<file path="src/rtl/imem_loader.sv">
// imem_loader: receives a header halfword N followed by N pairs of
// {upper, lower} instruction halves over a valid/ready handshake, packs
// each pair into a 32-bit word and writes the words sequentially into
// instruction memory from BASE_ADDR. The processor is held in reset
// while a load is in progress and released once the session completes.
module imem_loader #(
  parameter int ADDR_WIDTH    = 12,
  parameter int DEPTH         = 4096,
  parameter int BASE_ADDR     = 0,
  parameter int HOLD_AT_RESET = 1
) (
  input  logic                  clk,
  input  logic                  rst,
  input  logic                  i_start,
  input  logic [15:0]           i_data,
  input  logic                  i_valid,
  output logic                  o_ready,
  output logic                  o_mem_we,
  output logic [ADDR_WIDTH-1:0] o_mem_addr,
  output logic [31:0]           o_mem_wdata,
  output logic                  o_cpu_hold,
  output logic                  o_busy,
  output logic                  o_done,
  output logic                  o_err,
  output logic [15:0]           o_count
);

  typedef enum logic [2:0] {
    IDLE = 3'd0,
    HDR  = 3'd1,
    HI   = 3'd2,
    LO   = 3'd3,
    WR   = 3'd4,
    FIN  = 3'd5
  } loaderState_t;

  // Number of words that fit between BASE_ADDR and the top of memory.
  // Kept one bit wider than the header so a full 64K-word memory still
  // compares correctly.
  localparam logic [16:0]           CAPACITY = 17'(DEPTH - BASE_ADDR);
  localparam logic [ADDR_WIDTH-1:0] BASE     = ADDR_WIDTH'(BASE_ADDR);
  localparam logic                  HOLD_RST = (HOLD_AT_RESET != 0);

  loaderState_t state_r;
  logic [15:0]  numWords_r;
  logic [15:0]  hiHalf_r;

  logic         xfer_s;
  logic         hdrTooBig_s;
  logic         lastWord_s;

  // Handshake decode and end-of-session/capacity comparisons.
  always_comb begin
    xfer_s      = i_valid && o_ready;
    hdrTooBig_s = ({1'b0, i_data} > CAPACITY);
    lastWord_s  = ((o_count + 16'd1) == numWords_r);
  end

  // Session FSM; every output is registered and updated on state transitions.
  always_ff @(posedge clk or posedge rst) begin
    if (rst) begin
      state_r     <= IDLE;
      numWords_r  <= 16'd0;
      hiHalf_r    <= 16'd0;
      o_ready     <= 1'b0;
      o_mem_we    <= 1'b0;
      o_mem_addr  <= BASE;
      o_mem_wdata <= 32'd0;
      o_cpu_hold  <= HOLD_RST;
      o_busy      <= 1'b0;
      o_done      <= 1'b0;
      o_err       <= 1'b0;
      o_count     <= 16'd0;
    end else begin
      case (state_r)
        IDLE: begin
          if (i_start) begin
            state_r    <= HDR;
            o_ready    <= 1'b1;
            o_busy     <= 1'b1;
            o_cpu_hold <= 1'b1;
            o_done     <= 1'b0;
            o_err      <= 1'b0;
            o_count    <= 16'd0;
            o_mem_addr <= BASE;
          end else begin
            state_r <= IDLE;
          end
        end

        HDR: begin
          if (xfer_s) begin
            if (i_data == 16'd0) begin
              state_r <= FIN;
              o_ready <= 1'b0;
            end else if (hdrTooBig_s) begin
              // Reject the whole session up front so memory is never
              // partially overwritten by an oversized image.
              state_r <= FIN;
              o_ready <= 1'b0;
              o_err   <= 1'b1;
            end else begin
              numWords_r <= i_data;
              state_r    <= HI;
            end
          end else begin
            state_r <= HDR;
          end
        end

        HI: begin
          if (xfer_s) begin
            hiHalf_r <= i_data;
            state_r  <= LO;
          end else begin
            state_r <= HI;
          end
        end

        LO: begin
          if (xfer_s) begin
            // Write data is only updated here so it stays stable while
            // the write enable is low.
            o_mem_wdata <= {hiHalf_r, i_data};
            o_mem_we    <= 1'b1;
            o_ready     <= 1'b0;
            state_r     <= WR;
          end else begin
            state_r <= LO;
          end
        end

        WR: begin
          o_mem_we <= 1'b0;
          o_count  <= o_count + 16'd1;
          if (lastWord_s) begin
            state_r <= FIN;
          end else begin
            o_mem_addr <= o_mem_addr + {{(ADDR_WIDTH-1){1'b0}}, 1'b1};
            o_ready    <= 1'b1;
            state_r    <= HI;
          end
        end

        FIN: begin
          o_busy     <= 1'b0;
          o_done     <= 1'b1;
          o_cpu_hold <= 1'b0;
          state_r    <= IDLE;
        end

        default: begin
          state_r  <= IDLE;
          o_ready  <= 1'b0;
          o_mem_we <= 1'b0;
          o_busy   <= 1'b0;
        end
      endcase
    end
  end

endmodule
</file>
<file path="config.mk">
export PLATFORM = ihp-sg13g2
export DESIGN_NAME = imem_loader
export DESIGN_NICKNAME = d
export VERILOG_FILES = /design/src/rtl/imem_loader.sv
export SDC_FILE = /design/constraint.sdc
export NUM_CORES = 1
export LEC_CHECK = 0
export BUFFER_PORTS_ARGS = -buffer_cell sg13g2_buf_2
export CAP_MARGIN = 20
export CORE_MARGIN = 25
export CORE_UTILIZATION = 55
export CTS_CLUSTER_DIAMETER = 100
export DETAILED_ROUTE_END_ITERATION = 10
export GPL_ROUTABILITY_DRIVEN = 0
export GPL_TIMING_DRIVEN = 0
export PLACE_DENSITY = 0.78
export SYNTH_ARGS = -nofsm -noshare
export SYNTH_HDL_FRONTEND = slang
export SYNTH_SLANG_ARGS = --single-unit
</file>
<file path="constraint.sdc">
create_clock -name clk -period 3.2 [get_ports clk]
set_input_delay 0.64 -clock clk [delete_from_list [all_inputs] [get_ports clk]]
set_output_delay 0.64 -clock clk [all_outputs]
set_load 0.05 [all_outputs]
</file>
==> impl_metrics.json, run 1 <==
{
  "status": "finished with violations",
  "failed_checks": "fanout limit",
  "tns_ps": 0,
  "ctsResizeCount": 0,
  "vias": 4058,
  "worst_slack_ps": 689,
  "cts_buffer_depth": 2,
  "antenna_found_initial": 0,
  "die_w_um": 179,
  "timing.rr.start": "o_count[0]$_DFFE_PP0P_",
  "portBuffers": 85,
  "grt_pass1_vias": 4126,
  "wl_um": 19200,
  "die_height_um": 179,
  "timing.fmax_ghz": 0.398,
  "fin_crit_sh_pct": 78.5,
  "dp_hpwl_um": 15100,
  "swShare_pct": 28.6,
  "routed_via_density": 6.52,
  "grt_max_degree": 17,
  "clk_latency_ps": 330,
  "grt_pass1_wl_um": 29300,
  "holdBufCountCts": 0,
  "synth_warnings": 1,
  "synth.area.top_cells": "dfrbpq_1, mux2_1, o21ai_1, nand2_1, nand3_1",
  "reg2reg_to": "o_ready$_DFFE_PP0P_",
  "core_sq_um": 16000,
  "cp-end-kind": "register",
  "drv_cap": 0,
  "grtUsagemetal2_pct": 21.2,
  "slew_headroom_pct": 85.2,
  "crit_path_start_kind": "register",
  "rsz0062_at_grt": "no",
  "period_needed_ps": 2510,
  "fillCellCount": 764,
  "rrSetupSlack_ps": 690,
  "worstMarginPinSlew_ps": 372,
  "synth-seq-cells": 101,
  "postLayoutCoreUtil_pct": 66.5,
  "ant_nets": 0,
  "place_ws_ps": 784,
  "synth.yosys.seq_area_share_pct": 54.0,
  "numCtsBuffers": 17,
  "syn_area_per_cell_sq_um": 19.3,
  "cts_setup_buffers": 0,
  "powerDensity_nw_per_um2": 412,
  "power_leakage_nw": 400,
  "clkSinkCount": 101,
  "avgRoutedWirePerCell_um": 30.9,
  "use_metal4_pct": 0,
  "row_count": 33,
  "min_from": "numWords_r[13]$_DFFE_PP0P_",
  "h-tree-depth": 4,
  "syn-cell-area_sq_um": 9160,
  "holdPathEnd": "numWords_r[13]$_DFFE_PP0P_",
  "num_tap_cells": 0,
  "hold_violations": 0,
  "fin_area_sq_um": 10600,
  "multi_input_area_sq_um": 3720,
  "ir_drop_uv": 4390,
  "gr-total-overflow": 0,
  "crit_start": "o_count[0]$_DFFE_PP0P_",
  "worstPathRequired_ps": 3410,
  "pin_count": 86,
  "ys.flop_type": "dfrbpq_1",
  "n_antenna_cell": 0,
  "ff2ff_path_depth": 16,
  "crit_path_max_fanout": 8,
  "cts.clk_slew.worst_paths_ps": 40,
  "drtPass1Iterations": 4,
  "whs_path_depth": 1,
  "synth_top_area_share_pct": 54.0,
  "syn_inst": 475,
  "p_int_mw": 3.12,
  "hold_class": "register to register",
  "drv_fanout": 1,
  "clkPwrFrac_pct": 16.0,
  "final_nets": 633,
  "power.share.combinational_pct": 28.0,
  "cts_tree": "built",
  "synth_fp_nets": 495,
  "initial_core_util_pct": 57.3,
  "drive_above_1_share_pct": 19.8,
  "finalSetupViolCount": 0,
  "gr-usage-metal3_pct": 12.4,
  "yosys.area.top_type": "dfrbpq_1",
  "ys_types": 33,
  "p_sw_mw": 1.25,
  "grtUsageTotal_pct": 8.15,
  "critPathArrivalTime_ps": 2720,
  "seq_area_sq_um": 4950,
  "drc_errors": 0,
  "path_class": "register to register",
  "drt-initial-drc-count": 311,
  "area_growth_pct": 16.0,
  "slew_viol_final": 0,
  "fp.dieArea_sq_um": 32100,
  "grt-busiest-layer": "Metal2",
  "cts_root_buf": "buf_4",
  "clock_skew_ps": 5.15,
  "placed_area_sq_um": 10200,
  "seqPwrFrac_pct": 56.0
}
==> layer usage <==
metal,routed length (um),up-vias,share of wire [%]
Metal5,0,-,0
Metal4,878,0,4.6
Metal1,-,2032,-
Metal3,8300,121,43
Metal2,10100,1905,52
==> cells by family after synthesis <==
kind of cell           count (synthesis)  share of synthesized area, %
buffers and inverters                 53                          5.33
AO/OA/AOI/OAI                         72                          7.86
flip-flops                           101                          54.0
AND/OR/NAND/NOR                      167                          17.1
multiplexers                          68                          13.5
XOR/XNOR                              14                          2.22
==> Yosys cell counts, drive strengths merged (9+ instances only) <==
cell	count
mux2	68
nand2b	9
inv	15
nand2	41
a21o	12
and2	14
nand4	13
nor2	15
nor3	14
a21oi	13
nand3	27
o21ai	40
buf	38
dfrbpq	101
xnor2	9
==> sequential cells by signal, indices dropped and copies added, names as in the netlist <==
name and count:
hiHalf_r 16, numWords_r 16, o_busy 1, o_count 16
o_cpu_hold 1, o_done 1, o_err 1, o_mem_addr 12
o_mem_wdata 32, o_mem_we 1, o_ready 1, state_r 3
==> power by group through the flow <==
stage	clock network, mW	logic [mW]	registers [mW]
global route	0.753	1.31	2.49
finish	0.701	1.22	2.45
floorplan	0	0.490	2.83
global placement	0	1.19	2.46
detailed placement	0	1.23	2.47
CTS	0.715	1.24	2.46
==> critical path, stage by stage, from the launching register on <==
cell	delay (ps)
dfrbpq_1	210
buf_8	80
buf_1	140
and3_2	190
buf_8	70
buf_1	140
and3_1	160
buf_1	130
mux2_1	190
a221oi_1	190
nand4_1	230
buf_8	130
buf_1	140
or2_1	130
buf_1	110
a21oi_1	100
a21oi_1	40
==> final cells by class <==
type                            instances  share of cell area (%)
Multi-Input combinational cell        321                    35.0
Buffer                                 38                    3.82
Timing Repair Buffer                  119                    9.58
Sequential cell                       101                    46.6
Inverter                               15                   0.768
Clock inverter                         11                   0.563
Clock buffer                           17                    3.69
==> metrics by stage <==
| stage | hold slack [ps] | total power, mW | std cells |
|---|---|---|---|
| 3_3_place_gp | 284 | 3.65 | 560 |
| 2_1_floorplan | 282 | 3.32 | 475 |
| 5_1_grt | 320 | 4.55 | 622 |
| 6_report | 306 | 4.38 | 622 |
| 4_1_cts | 304 | 4.41 | 622 |
| 3_5_place_dp | 295 | 3.70 | 594 |
==> cell usage in the layout, fill, tap and decap left out <==
master      n
a22oi_1     4
nand2_1    39
buf_4       4
mux2_1     68
a21oi_1    13
nor2b_1     6
nand2_2     2
nand3b_1    4
and4_1      3
or3_1       5
and2_1     14
a221oi_1    3
nand2b_1    9
and3_1      4
nor2_1     14
o21ai_1    40
buf_2      91
nand4_1    13
nor4_1      5
or2_1       1
inv_1      26
and3_2      1
a21o_1     12
nor4_2      2
nand3_1    27
xnor2_1     9
nor2_2      1
buf_8      22
nor3_1     14
or4_1       3
buf_1      57
xor2_1      5
dfrbpq_1  101
==> worst max path at each step <==
| stage | to | slack, ps | cells past startpoint |
|---|---|---|---|
| 2_1_floorplan | hiHalf_r[0]$_DFFE_PP0P_ | 610 | 1 |
| 3_3_place_gp | o_mem_wdata[19]$_DFFE_PP0P_ | -60 | 2 |
| 3_5_place_dp | o_ready$_DFFE_PP0P_ | 780 | 16 |
| 4_1_cts | o_ready$_DFFE_PP0P_ | 750 | 16 |
| 5_1_grt | o_ready$_DFFE_PP0P_ | 560 | 16 |
| 6_report | o_ready$_DFFE_PP0P_ | 690 | 16 |
Note: power is estimated with default switching activity, not from simulation.
==> run 2, diff against run 1 <==
--- a/config.mk
+++ b/config.mk
@@ -5,15 +5,16 @@
 export SDC_FILE = /design/constraint.sdc
 export NUM_CORES = 1
 export LEC_CHECK = 0
+export ABC_AREA = 1
 export BUFFER_PORTS_ARGS = -buffer_cell sg13g2_buf_2
 export CAP_MARGIN = 20
 export CORE_MARGIN = 25
-export CORE_UTILIZATION = 55
+export CORE_UTILIZATION = 51
 export CTS_CLUSTER_DIAMETER = 100
 export DETAILED_ROUTE_END_ITERATION = 10
 export GPL_ROUTABILITY_DRIVEN = 0
 export GPL_TIMING_DRIVEN = 0
-export PLACE_DENSITY = 0.78
+export PLACE_DENSITY = 0.76
 export SYNTH_ARGS = -nofsm -noshare
 export SYNTH_HDL_FRONTEND = slang
 export SYNTH_SLANG_ARGS = --single-unit
==> constraint.sdc (replaced) <==
create_clock -name clk -period 2 [get_ports clk]
set_input_delay 0.4 -clock clk [delete_from_list [all_inputs] [get_ports clk]]
set_output_delay 0.4 -clock clk [all_outputs]
set_load 0.05 [all_outputs]
==> run 2 against run 1 <==
The flow finishes with violations (fanout limit, setup timing); power grew 39%; critical path depth shrank 1; utilization shrank 4.2 points; global-route usage shrank 0.63 points; worst hold slack lost 44 ps; die area grew 1.4%; via count grew 1.5%; final cell count grew 11%; register-to-register slack lost 730 ps; flip-flop and latch count is the same; sequential power grew 43%; non-clock buffer count grew 18; largest cell class unchanged; largest power group unchanged.
==> impl_metrics.json, run 2 <==
{
  "status": "finished with violations",
  "failed_checks": "fanout limit, setup timing",
  "holdPathEnd": "o_busy$_DFFE_PP0P_",
  "ff2ff_path_depth": 15,
  "antenna_found_initial": 0,
  "powerDensity_nw_per_um2": 586,
  "avgRoutedWirePerCell_um": 26.5,
  "hold_class": "input port to register",
  "clkSinkCount": 101,
  "hold_violations": 0,
  "cp-end-kind": "register",
  "dp.cells": 628,
  "area_growth_pct": 19.8,
  "worstMarginPinSlew_ps": 265,
  "synth_top_area_share_pct": 57.1,
  "ys_top_cells_by_count": "dfrbpq_1, nand2_1, inv_1, o21ai_1, nor2_1",
  "portBuffers": 85,
  "reg2reg_to": "o_mem_addr[1]$_DFFE_PP0P_",
  "grtUsageTotal_pct": 7.52,
  "fin_area_sq_um": 10400,
  "cts.clk_slew.worst_paths_ps": 40,
  "h-tree-depth": 4,
  "holdBufCountCts": 0,
  "timing.rr.start": "o_count[0]$_DFFE_PP0P_",
  "num_tap_cells": 0,
  "initial_core_util_pct": 52.0,
  "die_w_um": 180,
  "wl_um": 18300,
  "final_nets": 701,
  "placed_area_sq_um": 9680,
  "worst_slack_ps": -42.1,
  "drv_fanout": 1,
  "fin_crit_sh_pct": 102,
  "clk_latency_ps": 340,
  "synth.area.top_cells": "dfrbpq_1, nand2_1, o21ai_1, mux2_1, nor2_1",
  "numCtsBuffers": 17,
  "grt_pass1_wl_um": 28500,
  "rrSetupSlack_ps": -40,
  "whs_path_depth": 3,
  "clock_skew_ps": 3.21,
  "min_from": "i_start",
  "slew_viol_final": 0,
  "mostFrequentLayoutCell": "dfrbpq_1",
  "finalSetupViolCount": 12,
  "dp_hpwl_um": 13700,
  "ir_drop_uv": 6250,
  "synth.yosys.seq_area_share_pct": 57.1,
  "worstPathRequired_ps": 2220,
  "ant_nets": 0,
  "path_class": "register to register",
  "cts_root_buf": "buf_4",
  "worstPathCellList": "nand3_1 > nor3_2 > nand4_1 > nor3_2 > nand4_1 > buf_1 > xnor2_1 > xnor2_1 > nor2_2 > nand4_1 > buf_4 > nand2_2 > buf_8 > nand2_2 > nand2_2",
  "drc_errors": 0,
  "power_leakage_nw": 452,
  "drt-initial-drc-count": 233,
  "fillCellCount": 847,
  "crit_path_max_fanout": 8,
  "drive_above_1_share_pct": 21.7,
  "grt_max_degree": 17,
  "synth-seq-cells": 101,
  "timing.fmax_ghz": 0.490,
  "syn_area_per_cell_sq_um": 17.0,
  "mostFrequentLayoutCells": "dfrbpq_1, nand2_1, buf_2, buf_1, inv_1",
  "drtPass1Iterations": 4,
  "period_needed_ps": 2040,
  "n_antenna_cell": 0,
  "syn_inst": 509,
  "vias": 4118,
  "gr-total-overflow": 0,
  "cts_buffer_depth": 2,
  "syn-cell-area_sq_um": 8660,
  "crit_path_start_kind": "register",
  "max_stage_delay_ps": 220,
  "fp.dieArea_sq_um": 32500,
  "synth_fp_nets": 529,
  "yosysMostFrequentCell": "dfrbpq_1",
  "critPathBufInv": 3,
  "rsz0062_at_grt": "yes",
  "core_sq_um": 16700,
  "largest_register_ffs": 32,
  "row_count": 34,
  "finalNonFillerCells": 690,
  "slew_headroom_pct": 89.4,
  "die_height_um": 180,
  "drv_cap": 0,
  "pin_count": 86,
  "crit_slowest_cell": "dfrbpq_2",
  "synth_warnings": 1,
  "grt_pass1_vias": 4191,
  "routed_via_density": 5.97,
  "yosys.area.top_type": "dfrbpq_1",
  "ys.flop_type": "dfrbpq_1",
  "critPathArrivalTime_ps": 2260,
  "cts_tree": "built",
  "ys_types": 26,
  "tns_ps": -429,
  "regMostFlops": "o_mem_wdata",
  "crit_family": "simple AND/OR/NAND/NOR gates"
}
[run 2: changes by cell type after synthesis, moves of 10 or more]
cell     before  now
a21o_1       12    1
and2_1       14    0
inv_1        15   49
mux2_1       68   16
nand2_1      39   99
nand2_2       2   20
nor2_1       14   39
nor3_1       14    4
[run 2: through the flow]
step / worst slack, ps / total power, mW / hold slack, ps / utilization, %
2_1_floorplan: 19.2 / 4.54 / 265 / -
4_1_cts: -5.29 / 6.14 / 240 / 62.0
3_3_place_gp: -79.0 / 4.92 / 277 / 56.7
3_5_place_dp: -375 / 4.98 / 279 / 58.1
5_1_grt: -237 / 6.35 / 232 / 62.3
6_report: -42.1 / 6.08 / 262 / 62.3
[run 2: cell families (layout without fill, tap and decap cells)]
| logic type | count (synthesis) | after routing | synth area share, % |
|---|---|---|---|
| xor gates and xnor gates | 25 | 25 | 4.19 |
| muxes | 16 | 16 | 3.35 |
| buffers and inverters | 72 | 253 | 5.93 |
| and+or+nand+nor | 223 | 223 | 21.8 |
| AOI/OAI and AO/OA | 72 | 72 | 7.59 |
| DFF | 101 | 101 | 57.1 |
[run 2: worst min-delay path: stages]
cell	delay (ps)
buf_2	70
nand2_1	50
nand2_1	50
[run 2: area by class of cell]
cell class	instances	area, sq um	share of cell area [%]
plain buffers	19	147	1.42
clock buffers	17	392	3.78
clock inverters	11	59.9	0.577
inverters	50	278	2.68
multi-input cells	336	3220	31.0
flip-flops and latches	101	4950	47.7
repair buffers	156	1330	12.8
[run 2: how the worst max path moves through the flow]
stage	from	end	slack, ps	depth (start not counted)
after floorplan	o_count[0]$_DFFE_PP0P_	o_mem_addr[3]$_DFFE_PP0P_	20	15
after global placement	o_count[0]$_DFFE_PP0P_	o_mem_addr[1]$_DFFE_PP0P_	-80	15
after detailed placement	o_count[0]$_DFFE_PP0P_	o_mem_addr[1]$_DFFE_PP0P_	-380	18
after CTS	o_count[0]$_DFFE_PP0P_	o_mem_addr[1]$_DFFE_PP0P_	-5	18
after global routing	o_count[0]$_DFFE_PP0P_	o_mem_addr[1]$_DFFE_PP0P_	-240	15
final	o_count[0]$_DFFE_PP0P_	o_mem_addr[1]$_DFFE_PP0P_	-40	15
[run 2: metal layers]
| layer | up-vias | GRT usage (%) | routed length [um] |
|---|---|---|---|
| Metal3 | 122 | 12.3 | 8250 |
| Metal4 | 0 | 0.135 | 629 |
| Metal5 | - | 0 | 0 |
| Metal1 | 2087 | - | - |
| Metal2 | 1909 | 18.3 | 9420 |
[run 2: what timing repair did]
item / in CTS / in global routing
pin swaps: 6 / 14
gates resized for setup: 7 / 9
setup buffers: 27 / 15
endpoints found under the setup margin: 14 / 17
[run 2: report_power, final]
group	internal (mW)	total, mW	switching (mW)
combinational	0.476	1.46	0.986
clock	0.620	1.12	0.500
sequential	3.30	3.50	0.202
==> run 3, diff against run 2 <==
==> constraint.sdc (replaced) <==
create_clock -name clk -period 2 [get_ports clk]
set_input_delay 0.1 -clock clk [delete_from_list [all_inputs] [get_ports clk]]
set_output_delay 0.1 -clock clk [all_outputs]
set_load 0.05 [all_outputs]
==> run 3 against run 2 <==
The run still ends with fanout limit, setup timing unresolved; non-clock buffer count grew 18; critical path depth grew 3; global-route usage increased by 0.45 points; critical path type unchanged; largest cell class unchanged.
==> impl_metrics.json, run 3 (synthesized netlist as in run 2, its figures left out) <==
{
  "status": "finished with violations",
  "failed_checks": "fanout limit, setup timing",
  "core_sq_um": 16700,
  "portBuffers": 85,
  "fp.dieArea_sq_um": 32500,
  "grtUsageTotal_pct": 7.97,
  "slew_headroom_pct": 89.4,
  "mostFrequentLayoutCells": "dfrbpq_1, buf_2, nand2_1, buf_1, inv_1",
  "gr-total-overflow": 0,
  "timing.fmax_ghz": 0.474,
  "dp_hpwl_um": 14000,
  "crit_path_start_kind": "register",
  "area_growth_pct": 22.7,
  "clock_skew_ps": 5.12,
  "routed_via_density": 6.07,
  "vias": 4298,
  "rsz0062_at_grt": "yes",
  "ir_drop_uv": 6710,
  "drt-initial-drc-count": 299,
  "n_antenna_cell": 0,
  "regMostFlops": "o_mem_wdata",
  "power_leakage_nw": 445,
  "min_from": "i_data[7]",
  "timing.rr.start": "o_count[1]$_DFFE_PP0P_",
  "wl_metal3_um": 8230,
  "drv_fanout": 1,
  "h-tree-depth": 4,
  "fin_crit_sh_pct": 106,
  "tns_ps": -1370,
  "whs_path_depth": 3,
  "antenna_found_initial": 0,
  "initial_core_util_pct": 52.0,
  "avgRoutedWirePerCell_um": 27.3,
  "pin_count": 86,
  "cts.clk_slew.worst_paths_ps": 40,
  "fillCellCount": 822,
  "die_height_um": 180,
  "die_w_um": 180,
  "finalSetupViolCount": 15,
  "drv_cap": 0,
  "path_class": "register to register",
  "top_layer": "Metal5",
  "grt_pass1_wl_um": 30100,
  "period_needed_ps": 2110,
  "crit_path_max_fanout": 7,
  "critPathArrivalTime_ps": 2340,
  "drtPass1Iterations": 4,
  "numCtsBuffers": 17,
  "grt_max_degree": 17,
  "worst_slack_ps": -112,
  "hold_class": "input port to register",
  "wl_um": 19300,
  "clk_latency_ps": 340,
  "final_nets": 719,
  "worstPathRequired_ps": 2220,
  "cts_root_buf": "buf_4",
  "worstMarginPinSlew_ps": 265,
  "num_tap_cells": 0,
  "hold_violations": 0,
  "cp-end-kind": "register",
  "hold_slack_ps": 8.30,
  "mostFrequentLayoutCell": "dfrbpq_1",
  "rrSetupSlack_ps": -110,
  "drc_errors": 0,
  "totalPowerFinal_mw": 6.15,
  "reg2reg_to": "o_mem_addr[10]$_DFFE_PP0P_",
  "dp.cells": 629,
  "holdPathEnd": "numWords_r[7]$_DFFE_PP0P_",
  "routed-wl-metal4_um": 965,
  "grt_pass1_vias": 4365,
  "ff2ff_path_depth": 18,
  "cts_tree": "built",
  "drive_above_1_share_pct": 22.3,
  "largest_register_ffs": 32,
  "clkSinkCount": 101,
  "row_count": 34,
  "finalNonFillerCells": 708,
  "powerDensity_nw_per_um2": 579,
  "cts_buffer_depth": 2,
  "metal2_length_um": 10100,
  "ant_nets": 0,
  "slew_viol_final": 0
}
run 3: area by class of cell:
class	instances	area (sq um)	area share [%]
inverter	50	276	2.60
clock buffer	17	392	3.69
multi-input combinational	336	3230	30.4
clock inverter	11	59.9	0.563
timing repair buffer	174	1570	14.8
sequential	101	4950	46.6
buffer	19	147	1.38
run 3: worst max-delay path: stages (launching register included):
cell and delay [ps]:
dfrbpq_2 230, nand3_1 150, nor3_2 110, nand4_1 160, buf_1 110, nor3_2 120, buf_1 110, xnor2_1 140
xnor2_1 100, nor2_1 60, nand3_1 110, nor2_2 90, nand3_1 110, buf_1 90, buf_1 60, buf_1 70
buf_1 70, nand4_1 40, nand2_1 50
run 3: how the worst max path moves through the flow:
stage,from,to
2_1_floorplan,o_count[1]$_DFFE_PP0P_,o_mem_addr[3]$_DFFE_PP0P_
3_3_place_gp,o_count[0]$_DFFE_PP0P_,o_mem_addr[1]$_DFFE_PP0P_
3_5_place_dp,o_count[0]$_DFFE_PP0P_,o_mem_addr[2]$_DFFE_PP0P_
4_1_cts,o_count[0]$_DFFE_PP0P_,o_count[13]$_DFFE_PP0P_
5_1_grt,o_count[0]$_DFFE_PP0P_,o_mem_addr[5]$_DFFE_PP0P_
6_report,o_count[1]$_DFFE_PP0P_,o_mem_addr[10]$_DFFE_PP0P_
run 3: layer usage:
metal / track usage (%) / vias to the layer above
Metal4: 0.135 / 3
Metal1: - / 2126
Metal2: 20.7 / 1991
Metal3: 12.0 / 178
Metal5: 0 / -
run 3: where the power goes:
part | switching [mW] | internal [mW]
logic | 1.02 | 0.505
clock network | 0.510 | 0.621
registers | 0.205 | 3.29
run 3: stage by stage:
| stage | cell area, sq um | utilization [%] | setup slack [ps] |
|---|---|---|---|
| floorplan | 8660 | - | -58.6 |
| global placement | 9430 | 56.6 | -75.4 |
| detailed placement | 9690 | 58.2 | -345 |
| CTS | 10600 | 63.7 | 14.6 |
| global route | 10600 | 63.8 | -274 |
| finish | 10600 | 63.8 | -112 |
run 3: repair_timing:
action                                  in CTS  in global routing
setup buffers                               44                  7
pin swaps                                   10                  8
endpoints found under the setup margin      14                 18
resized for setup                            6                 21
hold buffers                                 9                  0
endpoints found under the hold margin       18                  0
